## src/rtl/fifo_audio_pkg.sv

```systemverilog
// Shared types and sizing helpers for the multi-channel audio sample FIFO.
package fifo_audio_pkg;

  localparam int UnderrunW   = 16;
  localparam int DefChannels = 2;
  localparam int DefSampleW  = 24;

  // Frame type for the default stereo 24-bit configuration.
  typedef logic [DefChannels*DefSampleW-1:0] frame_t;

  typedef enum logic [1:0] {
    IDLE_NO_DATA,
    STREAM,
    REPEAT
  } repeat_state_e;

  function automatic int frame_width(input int channels, input int sample_width);
    return channels * sample_width;
  endfunction

  function automatic int cnt_width(input int depth_log2);
    return depth_log2 + 1;
  endfunction

  function automatic int ptr_width(input int depth_log2);
    return depth_log2 + 1;
  endfunction

endpackage

```

## src/rtl/ram_1r1w_sync.sv

```systemverilog
// Simple dual-port RAM: synchronous write, synchronous read returning pre-write contents.
module ram_1r1w_sync #(
  parameter int width_p      = 48,
  parameter int depth_log2_p = 4
) (
  input  logic                    clk_i,
  input  logic                    we_i,
  input  logic [depth_log2_p-1:0] waddr_i,
  input  logic [width_p-1:0]      wdata_i,
  input  logic [depth_log2_p-1:0] raddr_i,
  output logic [width_p-1:0]      rdata_o
);

  logic [width_p-1:0] mem_q [2**depth_log2_p];
  logic [width_p-1:0] rdata_q;

  always_ff @(posedge clk_i) begin
    if (we_i) begin
      mem_q[waddr_i] <= wdata_i;
    end
    rdata_q <= mem_q[raddr_i];
  end

  assign rdata_o = rdata_q;

endmodule

```

## src/rtl/fifo_1r1w_audio.sv

```systemverilog
// Multi-channel audio frame FIFO: sync-read RAM behind a first-word output register.
// Optional underrun sample-repeat enabled by macro FIFO_1R1W_AUDIO_UNDERRUN_REPEAT_EN.
module fifo_1r1w_audio
  import fifo_audio_pkg::*;
#(
  parameter int channels_p     = 2,
  parameter int sample_width_p = 24,
  parameter int depth_log2_p   = 4,
  parameter int almost_full_p  = 12,
  parameter int almost_empty_p = 2
) (
  input  logic                                   clk_i,
  input  logic                                   reset_n_i,
  input  logic [channels_p*sample_width_p-1:0]   data_i,
  input  logic                                   valid_i,
  output logic                                   ready_o,
  output logic [channels_p*sample_width_p-1:0]   data_o,
  output logic                                   valid_o,
  input  logic                                   ready_i,
  output logic [depth_log2_p:0]                  count_o,
  output logic                                   almost_full_o,
  output logic                                   almost_empty_o,
  output logic [UnderrunW-1:0]                   underrun_count_o
);

  localparam int FrameW = frame_width(channels_p, sample_width_p);
  localparam int CntW   = cnt_width(depth_log2_p);
  localparam int PtrW   = ptr_width(depth_log2_p);
  localparam int AddrW  = depth_log2_p;

  localparam logic [CntW-1:0] Capacity = CntW'(2**depth_log2_p);
  localparam logic [CntW-1:0] AfullTh  = CntW'(almost_full_p);
  localparam logic [CntW-1:0] AemptyTh = CntW'(almost_empty_p);

  logic [CntW-1:0]   count_q, count_d;
  logic [PtrW-1:0]   wr_ptr_q, wr_ptr_d, rd_ptr_q, rd_ptr_d;
  logic [FrameW-1:0] dout_q, dout_d;
  logic [FrameW-1:0] fwd_data_q, ram_rdata, head_ram;
  logic              fwd_q, fwd_d;
  logic              live_q;
  logic              push, pop_real, has_ram, ram_we, rd_adv;

  // Head frame lives in dout_q; frames 2..count live in the RAM at rd_ptr..wr_ptr-1.
  always_comb begin
    push     = valid_i & ready_o;
    pop_real = ready_i & (count_q != '0);
    has_ram  = count_q > CntW'(1);
    ram_we   = push & ~((count_q == '0) | ((count_q == CntW'(1)) & pop_real));
    rd_adv   = pop_real & has_ram;
    wr_ptr_d = wr_ptr_q + PtrW'(ram_we);
    rd_ptr_d = rd_ptr_q + PtrW'(rd_adv);
    count_d  = count_q + CntW'(push) - CntW'(pop_real);
    fwd_d    = ram_we & (wr_ptr_q[AddrW-1:0] == rd_ptr_d[AddrW-1:0]);
    head_ram = fwd_q ? fwd_data_q : ram_rdata;
    dout_d   = dout_q;
    if (pop_real && has_ram) begin
      dout_d = head_ram;
    end else if ((count_q == '0 || pop_real) && push) begin
      dout_d = data_i;
    end
  end

  // The RAM continuously reads the next head address so a pop refills dout_q with no bubble;
  // a write landing on that address in the same cycle is forwarded from fwd_data_q.
  ram_1r1w_sync #(
    .width_p      (FrameW),
    .depth_log2_p (AddrW)
  ) u_ram (
    .clk_i   (clk_i),
    .we_i    (ram_we),
    .waddr_i (wr_ptr_q[AddrW-1:0]),
    .wdata_i (data_i),
    .raddr_i (rd_ptr_d[AddrW-1:0]),
    .rdata_o (ram_rdata)
  );

  always_ff @(posedge clk_i or negedge reset_n_i) begin
    if (!reset_n_i) begin
      count_q  <= '0;
      wr_ptr_q <= '0;
      rd_ptr_q <= '0;
      dout_q   <= '0;
      fwd_q    <= 1'b0;
      live_q   <= 1'b0;
    end else begin
      count_q  <= count_d;
      wr_ptr_q <= wr_ptr_d;
      rd_ptr_q <= rd_ptr_d;
      dout_q   <= dout_d;
      fwd_q    <= fwd_d;
      live_q   <= 1'b1;
    end
  end

  always_ff @(posedge clk_i) begin
    fwd_data_q <= data_i;
  end

  assign ready_o        = live_q & (count_q != Capacity);
  assign data_o         = dout_q;
  assign count_o        = count_q;
  assign almost_full_o  = count_q >= AfullTh;
  assign almost_empty_o = count_q <= AemptyTh;

`ifdef FIFO_1R1W_AUDIO_UNDERRUN_REPEAT_EN
  function automatic logic [UnderrunW-1:0] sat_inc(input logic [UnderrunW-1:0] v);
    return (v == '1) ? v : v + 1'b1;
  endfunction

  repeat_state_e       state_q, state_d;
  logic [UnderrunW-1:0] und_q, und_d;
  logic                rep_active;

  always_ff @(posedge clk_i or negedge reset_n_i) begin
    if (!reset_n_i) begin
      state_q <= IDLE_NO_DATA;
      und_q   <= '0;
    end else begin
      state_q <= state_d;
      und_q   <= und_d;
    end
  end

  always_comb begin
    state_d = state_q;
    und_d   = und_q;
    case (state_q)
      IDLE_NO_DATA: if (pop_real) state_d = (count_d == '0) ? REPEAT : STREAM;
      STREAM:       if (count_d == '0) state_d = REPEAT;
      REPEAT:       if (count_d != '0) state_d = STREAM;
      default:      state_d = IDLE_NO_DATA;
    endcase
    if (rep_active && ready_i) begin
      und_d = sat_inc(und_q);
    end
  end

  always_comb begin
    rep_active       = (state_q == REPEAT);
    valid_o          = (count_q != '0) | rep_active;
    underrun_count_o = und_q;
  end
`else
  assign valid_o          = (count_q != '0);
  assign underrun_count_o = '0;
`endif

endmodule
```

## config.mk

```make
export PLATFORM = asap7
export DESIGN_NAME = fifo_1r1w_audio
export DESIGN_NICKNAME = d
export VERILOG_FILES = /design/src/rtl/fifo_audio_pkg.sv /design/src/rtl/ram_1r1w_sync.sv /design/src/rtl/fifo_1r1w_audio.sv
export SDC_FILE = /design/constraint.sdc
export NUM_CORES = 1
export LEC_CHECK = 0
export ABC_AREA = 1
export BUFFER_PORTS_ARGS = -buffer_cell BUFx2_ASAP7_75t_R
export CAP_MARGIN = 40
export CORE_MARGIN = 1.2
export CORE_UTILIZATION = 40
export CORNER = WC
export DETAILED_ROUTE_END_ITERATION = 10
export GPL_TIMING_DRIVEN = 0
export PLACE_DENSITY = 0.59
export SYNTH_ARGS = -nofsm -noshare
export SYNTH_HDL_FRONTEND = slang
export SYNTH_SLANG_ARGS = --single-unit
```

## constraint.sdc

```tcl
# times in ps, capacitances in fF
create_clock -name clk_i -period 960 [get_ports clk_i]
set_input_delay 144 -clock clk_i [delete_from_list [all_inputs] [get_ports clk_i]]
set_output_delay 144 -clock clk_i [all_outputs]
set_load 2 [all_outputs]
```

==> out/metrics.cfg, run 1 <==
[status]
outcome = finished, final reports clean

[sta]
fin_crit_sh_pct = 79.9
drv_slew = 0
relSlewSlack_pct = 41.0
rsz0062_at_grt = no
post-route-min-period_ps = 767
max_clock_freq_mhz = 1300
tightest_slew_ps = 189
fin_tns_setup_ps = 0
setup_viol = 0
hold_violations = 0
skew_ps = 16.0

[setup_path]
worst_ep_required_time_ps = 1063
start_kind = flop
critPathArrivalTime_ps = 871
startpoint = count_o[3]
slowest_stage = DFFASRHQNx1
cpMostUsedCell = AOI21x1
cp-end-kind = flop
crit_chain = NAND2x1, INVx1, AOI21x1, NAND2x2, BUFx2, BUFx2, AOI21x1, OAI21x1, AOI21x1, OAI21x1, NAND2x1
worstPathMaxFanout = 10
crit_family = buffers and inverters
critPathBufInv = 3
r2r-start = count_o[3]
max_stage_delay_ps = 124
worstSetupPathType = flop to flop

[yosys]
ys_ff_latch = 927
mappedNetlistArea_sq_um = 879
ys_seq_area_share_pct = 31.4
synthDistinctLibCells = 35
yosysWarnings = 1
avgSynthCellArea_sq_um = 0.132
synthesis.instances = 6653

[floorplan]
core_area_sq_mm = 0.00219
die_w_um = 49.3
die_h_um = 49.3
dieArea_sq_mm = 0.00243
fp-row-count = 173
ios = 125
start_util_pct = 40.2

[finish]
drive_above_1_share_pct = 17.0
n_antenna_cell = 0
postLayoutCoreUtil_pct = 43.0
final_common_cell = OAI21x1
fin_nets = 6976
area_growth_syn_to_layout_pct = 6.91
final_cell_mix = 1300 x OAI21x1, 1013 x AOI21x1, 885 x INVx1, 864 x DFFHQNx1, 789 x NAND2x1

[global_route]
grt_usage_pct = 12.3
grt_pass1_vias = 52400
grt_max_degree = 27
grt_overflow = 0
grt_pass1_wl_um = 35500

[power_and_ir_drop]
peakVddDrop_mv = 2.32
comb_power_share_pct = 51.7
p_switching_w = 0.00277
power.internal_w = 0.00309
seq_power_share_pct = 32.2
clkPwrFrac_pct = 16.2
leakage_nw = 10100
switching_share_pct = 47.1
power_density_mw_per_mm2 = 6250

[placement]
routabilityCongestion = 0.609
port_buffers = 108
detailed_place_hpwl_um = 19600

[route]
routedWlPerCell_um = 3.43
wl_m3_um = 13100
num_vias = 59800
m4WireLength_um = 1970
drc = 0
wirelength_m2_um = 9830
drt_wl_total_um = 25400
dr.pass1.iters = 7
first_iter_violations = 759
viasPerCell = 8.07
drtAntennaViolNets = 0

[cts]
cts_root_buf = BUFx16f
cts_resized = 0
cts_tree = done
h-tree-depth = 2
cts.sink_count = 927
path_clk_slew_ps = 26
cts_max_path_buffers = 3
cts_buffers = 57
clock_latency_ps = 139

[run]
cap_violations = 0

[min_path]
hold_start = data_i[1]
hp-class = primary input to flop

-- area by class of cell --
cell class	count	area [sq um]
buffer	729	69.1
clock buffer	85	31.3
clock inverter	22	3.24
fill	10700	1250
inverter	892	39.2
multi-input combinational	4103	494
sequential	927	276
tap	433	12.6
tie	80	3.50
timing repair buffer	133	10.2
-- power by group through the flow --
| stage | logic, W | clock network (W) | registers, W |
|---|---|---|---|
| floorplan | 0.00249 | 0 | 0.00188 |
| global placement | 0.00299 | 0 | 0.00192 |
| detailed placement | 0.00302 | 0 | 0.00192 |
| CTS | 0.00302 | 0.000953 | 0.00189 |
| global route | 0.00316 | 0.000982 | 0.00191 |
| finish | 0.00303 | 0.000949 | 0.00189 |
-- stage by stage --
stage          hold slack, ps  total power, W  cell area, sq um  worst slack, ps  instances
3_5_place_dp             96.2         0.00494               903              209       7274
4_1_cts                  1.61         0.00586               939              201       7404
5_1_grt                  3.31         0.00606               939              178       7404
3_3_place_gp             95.1         0.00491               903              208       7272
6_report                 15.0         0.00587               939              193       7404
2_1_floorplan            93.7         0.00437               882              420       6731
-- registers in the layout, summed over array words and instances (netlist names) --
register / flops
fwd_data_q: 48
data_o: 48
wr_ptr_q: 4
rd_ptr_q: 4
u_ram.rdata_o: 48
u_ram.mem_q: 768
count_o: 5
live_q: 1
fwd_q: 1
-- routing by layer --
metal  track usage (%)  share of wire (%)
M2                28.3                 39
M3                26.6                 52
M4                2.91                7.8
M5                1.47                1.8
M6              0.0909              0.079
M7                   0                  0
-- cell usage after synthesis --
library cell | instances | share of area (%)
XNOR2x2 | 2 | 0.037
INVx1 | 885 | 4.4
NAND2x1 | 789 | 7.9
BUFx2 | 434 | 3.6
BUFx12f | 32 | 0.96
XOR2x2 | 13 | 0.24
TIEHIx1 | 1 | 0.0050
BUFx5 | 47 | 0.62
OAI21x1 | 1300 | 17
TIELOx1 | 1 | 0.0050
NOR2x2 | 1 | 0.017
BUFx3 | 106 | 1.1
FAx1 | 1 | 0.023
BUFx6f | 61 | 1.0
NOR3x2 | 5 | 0.17
AO22x1 | 1 | 0.015
NAND3x1 | 768 | 14
INVx2 | 5 | 0.033
AOI21x1 | 1013 | 13
AND3x1 | 2 | 0.020
OA211x2 | 49 | 0.65
DFFHQNx1 | 864 | 29
AND2x2 | 4 | 0.040
NAND3x2 | 1 | 0.033
BUFx4f | 28 | 0.37
AO21x1 | 2 | 0.020
AO32x1 | 1 | 0.013
DFFASRHQNx1 | 63 | 2.7
NAND2x2 | 137 | 2.3
INVx5 | 1 | 0.012
BUFx4 | 21 | 0.24
NOR2x1 | 12 | 0.12
AND4x1 | 1 | 0.012
NOR3x1 | 1 | 0.018
INVx4 | 1 | 0.010
-- what timing repair did --
| action | 4_1_cts | 5_1_grt |
|---|---|---|
| setup buffers | 0 | 0 |
| hold endpoints to repair | 37 | 0 |
| hold buffers | 23 | 0 |
-- logic make-up (layout without fill, tap and decap cells) --
group                    count (synthesis)  in the layout  synth area share, %
AO/OA/AOI/OAI                         2366           2366                 31.4
XOR/XNOR                                15             15                0.274
adder cells (fa/ha/maj)                  1              1               0.0232
buffers and inverters                 1621           1861                 12.3
flip-flops                             927            927                 31.4
other                                    2             80              0.00996
AND/OR/NAND/NOR                       1721           1721                 24.6
-- worst register-to-register path, stage by stage (launching register included) --
cell and delay [ps]:
DFFASRHQNx1 124, NAND2x1 56, INVx1 29, AOI21x1 85, NAND2x2 79, BUFx2 111
BUFx2 103, AOI21x1 32, OAI21x1 22, AOI21x1 33, OAI21x1 36, NAND2x1 27
-- path summary, 6_finish.rpt --
check / to / slack (ps) / cells past startpoint
worst min-delay path: fwd_data_q[1] / 15 / 1
worst min register to register: u_ram.mem_q[13][10] / 96 / 3
max in group asynchronous: data_o[14] / 758 / 4
min in group asynchronous: data_o[35] / 34 / 2
worst max-delay path: u_ram.rdata_o[9] / 193 / 11
worst max register to register: u_ram.rdata_o[9] / 193 / 11
(Power assumes the default switching activity.)
==> run 2, diff against run 1 <==
PLACE_DENSITY = 0.61   (was 0.59)
clock period = 700 ps   (was 960 ps; I/O delays follow)
==> out/metrics.cfg, run 2 (synthesis gave the netlist of run 1 again) <==
[status]
outcome = finished, final reports clean

[floorplan]
die_w_um = 49.3
start_util_pct = 40.2
ios = 125
die_h_um = 49.3
fp-row-count = 173
dieArea_sq_mm = 0.00243
core_area_sq_mm = 0.00219

[global_route]
grt_usage_pct = 12.2
grt_pass1_vias = 52700
grt_pass1_wl_um = 35400
grt_overflow = 0
grt_max_degree = 25

[cts]
cts_buffers = 57
cts_tree = done
cts_root_buf = BUFx16f
cts_max_path_buffers = 3
clock_latency_ps = 140
path_clk_slew_ps = 24
h-tree-depth = 2
cts.sink_count = 927

[sta]
rsz0062_at_grt = yes
hold_violations = 0
drv_slew = 0
post-route-min-period_ps = 692
fin_tns_setup_ps = 0
fin_ws_ps = 7.97
tightest_slew_ps = 179
fin_crit_sh_pct = 98.9
relSlewSlack_pct = 43.9
setup_viol = 0
skew_ps = 15.4
max_clock_freq_mhz = 1450
holdWs_ps = 22.9

[setup_path]
worstSetupPathType = flop to flop
cpMostUsedCell = OAI21x1
crit_chain = NAND2x1, OAI21x1, BUFx3, NAND2x2, BUFx3, BUFx2, AOI21x1, OAI21x1, AOI21x1, OAI21x1, NAND2x1
worst_ep_required_time_ps = 823
cp-end-kind = flop
slowest_stage = DFFASRHQNx1
max_stage_delay_ps = 127
critPathArrivalTime_ps = 815
start_kind = flop
worstPathMaxFanout = 10
ff2ff_setup_slack_ps = 8

[placement]
dp.cells = 7274
detailed_place_hpwl_um = 19400
port_buffers = 108
routabilityCongestion = 0.606
dpl_worst_slack_ps = -56.9

[route]
num_vias = 60100
wirelength_m2_um = 9750
drc = 0
drtAntennaViolNets = 0
first_iter_violations = 704
drt_wl_total_um = 25400
routedWlPerCell_um = 3.40
viasPerCell = 8.03
wl_m3_um = 13100
m4WireLength_um = 2030
dr.pass1.iters = 6

[finish]
largest_reg_flops = 768
multiInputGateArea_sq_um = 494
seq_area_sq_um = 276
area_growth_syn_to_layout_pct = 7.48
postLayoutCoreUtil_pct = 43.2
final_common_cell = OAI21x1
stdcell_count = 7482
drive_above_1_share_pct = 18.0
fin_nets = 7054
largest-register = u_ram.mem_q
fill_cells = 10700
final_cell_mix = 1300 x OAI21x1, 1013 x AOI21x1, 885 x INVx1, 864 x DFFHQNx1, 789 x NAND2x1
n_antenna_cell = 0

[power_and_ir_drop]
power_density_mw_per_mm2 = 8510
leakage_nw = 10200
peakVddDrop_mv = 3.72

[min_path]
hp-class = primary input to flop

[run]
cap_violations = 0

## run 2: cell count changes in the layout (fill, tap and decap cells not counted)
cell,before,now
INVx5,4,5
BUFx24,62,60
BUFx6f,61,62
BUFx3,107,119
BUFx8,3,0
CKINVDCx5p33,3,1
INVx3,9,12
CKINVDCx9p33,0,1
CKINVDCx8,0,2
BUFx4f,31,32
CKINVDCx10,2,0
BUFx10,6,8
BUFx2,570,634
## run 2: worst paths after layout
| path | from | end | cells after the start |
|---|---|---|---|
| setup / recovery | count_o[3] | u_ram.rdata_o[4] | 11 |
| min in group asynchronous | reset_n_i | data_o[30] | 4 |
| max in group asynchronous | reset_n_i | data_o[11] | 5 |
| setup reg to reg | count_o[3] | u_ram.rdata_o[4] | 11 |
| hold reg to reg | u_ram.mem_q[1][27] | u_ram.mem_q[1][27] | 3 |
| hold / removal | data_i[17] | fwd_data_q[17] | 3 |
## run 2: area by class of cell
class	instances	share of cell area [%]
repair buffers	211	1.69
well taps	433	1.34
tie cells	80	0.371
clock buffers	82	3.21
flip-flops and latches	927	29.2
plain buffers	729	7.33
inverters	892	4.15
clock inverters	25	0.346
multi-input cells	4103	52.4
## run 2: worst max-delay path: cells and delay by family (launching register included)
family	cells	cell delay, ps
DFF	1	127
buffers and inverters	3	232
AOI/OAI and AO/OA	5	154
and+or+nand+nor	3	138
## run 2: layer usage
metal	track usage, %	part of all wire [%]	up-vias
M1	-	-	22200
M3	26.6	52	2798
M5	1.68	1.9	12
M7	0.0181	0.016	-
M6	0	0.043	2
M2	28.1	38	34800
M4	2.66	8.0	329
## run 2: where the power goes
part | leakage [nW] | internal [W] | switching, W
clock | 718 | 0.000782 | 0.000501
sequential | 2590 | 0.00221 | 0.000375
combinational | 6870 | 0.00123 | 0.00293
total | 10200 | 0.00423 | 0.00380
## run 2: repair_timing
item / 4_1_cts / 5_1_grt
endpoints found under the hold margin: 65 / 0
setup endpoints to repair: 48 / 38
hold buffers: 99 / 0
resized for setup: 4 / 8
pin swaps: 1 / 0
setup buffers: 2 / 0
## run 2: through the flow
step	area, sq um	total power (W)
2_1_floorplan	882	0.00599
3_3_place_gp	903	0.00672
3_5_place_dp	903	0.00676
4_1_cts	944	0.00802
5_1_grt	944	0.00827
6_report	944	0.00804
==> run 3, diff against run 2 <==
CORE_ASPECT_RATIO = 0.5   (was not set)
PLACE_DENSITY = 0.59   (was 0.61)
clock period = 735 ps   (was 700 ps; I/O delays follow)
==> out/metrics.cfg, run 3 (synthesis gave the netlist of run 1 again) <==
[setup_path]
critPathArrivalTime_ps = 832
crit_chain = NAND2x1, OAI21x1, BUFx3, NAND2x2, BUFx2, BUFx2, AOI21x1, OAI21x1, AOI21x1, OAI21x1, NAND2x1
critPathBufInv = 3
slowest_stage = DFFASRHQNx1
reg2reg_to = u_ram.rdata_o[22]
start_kind = flop
cpMostUsedCell = OAI21x1
worstSetupPathType = flop to flop
cp.depth = 11
r2r-start = count_o[3]
worstPathMaxFanout = 10
ff2ff_setup_slack_ps = 27
cp-endpoint = u_ram.rdata_o[22]
crit_family = buffers and inverters
max_stage_delay_ps = 130
cp-end-kind = flop
rr_worst_depth = 11
worst_ep_required_time_ps = 858
startpoint = count_o[3]

[sta]
setup_viol = 0
hold_violations = 0
post-route-min-period_ps = 708
fin_crit_sh_pct = 96.4
fin_ws_ps = 26.6
relSlewSlack_pct = 45.4
drv_slew = 0
max_clock_freq_mhz = 1410
tightest_slew_ps = 175
rsz0062_at_grt = no
skew_ps = 15.5
holdWs_ps = 15.3

[cts]
cts_root_buf = BUFx16f
cts_buffers = 52
clock_latency_ps = 136
cts_tree = done
path_clk_slew_ps = 23
cts_max_path_buffers = 3
cts.sink_count = 927
h-tree-depth = 2

[placement]
place_area_sq_um = 901
port_buffers = 108
detailed_place_hpwl_um = 19100
dpl_worst_slack_ps = -8.82
routabilityCongestion = 0.611

[floorplan]
core_area_sq_mm = 0.00218
dieArea_sq_mm = 0.00244
die_w_um = 68.7
fp-row-count = 122
start_util_pct = 40.3
ios = 125
die_h_um = 35.5

[status]
outcome = finished, final reports clean

[global_route]
grt_pass1_wl_um = 35300
grt_overflow = 0
grt_pass1_vias = 50800
grt_max_degree = 26
grt_usage_pct = 12.3

[route]
routedWlPerCell_um = 3.45
drc = 0
drt_wl_total_um = 25500
first_iter_violations = 747
dr.pass1.iters = 4
viasPerCell = 8.08
drtAntennaViolNets = 0
num_vias = 59800

[finish]
largest_reg_flops = 768
n_antenna_cell = 0
final_common_cell = OAI21x1
drive_above_1_share_pct = 17.7
fin_area_sq_um = 937
fill_cells = 11000
area_growth_syn_to_layout_pct = 6.66
fin_nets = 7040
largest-register = u_ram.mem_q
final_cell_mix = 1300 x OAI21x1, 1013 x AOI21x1, 885 x INVx1, 864 x DFFHQNx1, 789 x NAND2x1

[run]
cap_violations = 0

[power_and_ir_drop]
power_density_mw_per_mm2 = 8050
leakage_nw = 10100
peakVddDrop_mv = 3.57

[min_path]
hp-class = primary input to flop

[run 3: changes by cell type in the layout (fill, tap and decap cells not counted), sizes merged]
cell,delta
INV,-12
CKINVDC,-4
BUF,-2
[run 3: final cells by class]
| class | instances | area [sq um] | area share (%) |
|---|---|---|---|
| Buffer | 729 | 69.2 | 7.38 |
| Clock buffer | 89 | 28.2 | 3.00 |
| Clock inverter | 9 | 0.860 | 0.0918 |
| Inverter | 892 | 39.2 | 4.18 |
| Multi-Input combinational cell | 4103 | 494 | 52.8 |
| Sequential cell | 927 | 276 | 29.4 |
| Tap cell | 368 | 10.7 | 1.15 |
| Tie cell | 80 | 3.50 | 0.373 |
| Timing Repair Buffer | 202 | 15.3 | 1.63 |
[run 3: where the power goes]
part | total [W] | internal (W) | switching [W]
Clock | 0.00111 | 0.000668 | 0.000444
Sequential | 0.00246 | 0.00211 | 0.000353
Combinational | 0.00397 | 0.00117 | 0.00279
Total | 0.00754 | 0.00395 | 0.00359
[run 3: worst min-delay path by stage]
stage,startpoint,to,cells past startpoint
2_1_floorplan,reset_n_i,count_o[0],0
3_3_place_gp,u_ram.mem_q[1][40],u_ram.mem_q[1][40],3
3_5_place_dp,u_ram.mem_q[1][36],u_ram.mem_q[1][36],3
4_1_cts,data_i[12],fwd_data_q[12],2
5_1_grt,data_i[11],fwd_data_q[11],2
6_report,data_i[15],fwd_data_q[15],2
[run 3: per-layer routing]
layer / track usage, % / up-vias / wire length (um)
M1: - / 22200 / -
M2: 30.5 / 34600 / 10800
M3: 24.3 / 2720 / 12200
M4: 3.47 / 271 / 2260
M5: 1.24 / 2 / 358
M6: 0 / 0 / 0
M7: 0 / - / 0
[run 3: worst register-to-register path, stage delays in order, from the launching register on]
cell and delay (ps):
DFFASRHQNx1 130, NAND2x1 59, OAI21x1 22, BUFx3 48
NAND2x2 53, BUFx2 107, BUFx2 112, AOI21x1 38
OAI21x1 29, AOI21x1 26, OAI21x1 50, NAND2x1 24
[run 3: per-stage QoR]
| stage | power (W) | utilization (%) | instances | TNS [ps] |
|---|---|---|---|---|
| finish | 0.00754 | 43.0 | 7399 | 0 |
| global route | 0.00779 | 43.0 | 7399 | 0 |
| CTS | 0.00754 | 43.0 | 7399 | 0 |
| detailed placement | 0.00645 | 41.3 | 7209 | -8.82 |
| global placement | 0.00643 | 41.3 | 7207 | -9.13 |
| floorplan | 0.00570 | - | 6731 | 0 |
[run 3: repair_timing]
item,4_1_cts,5_1_grt
endpoints found under the setup margin,5,1
setup buffers,2,0
hold buffers,90,0
pin swaps,1,0
endpoints found under the hold margin,67,0
resized for setup,2,3
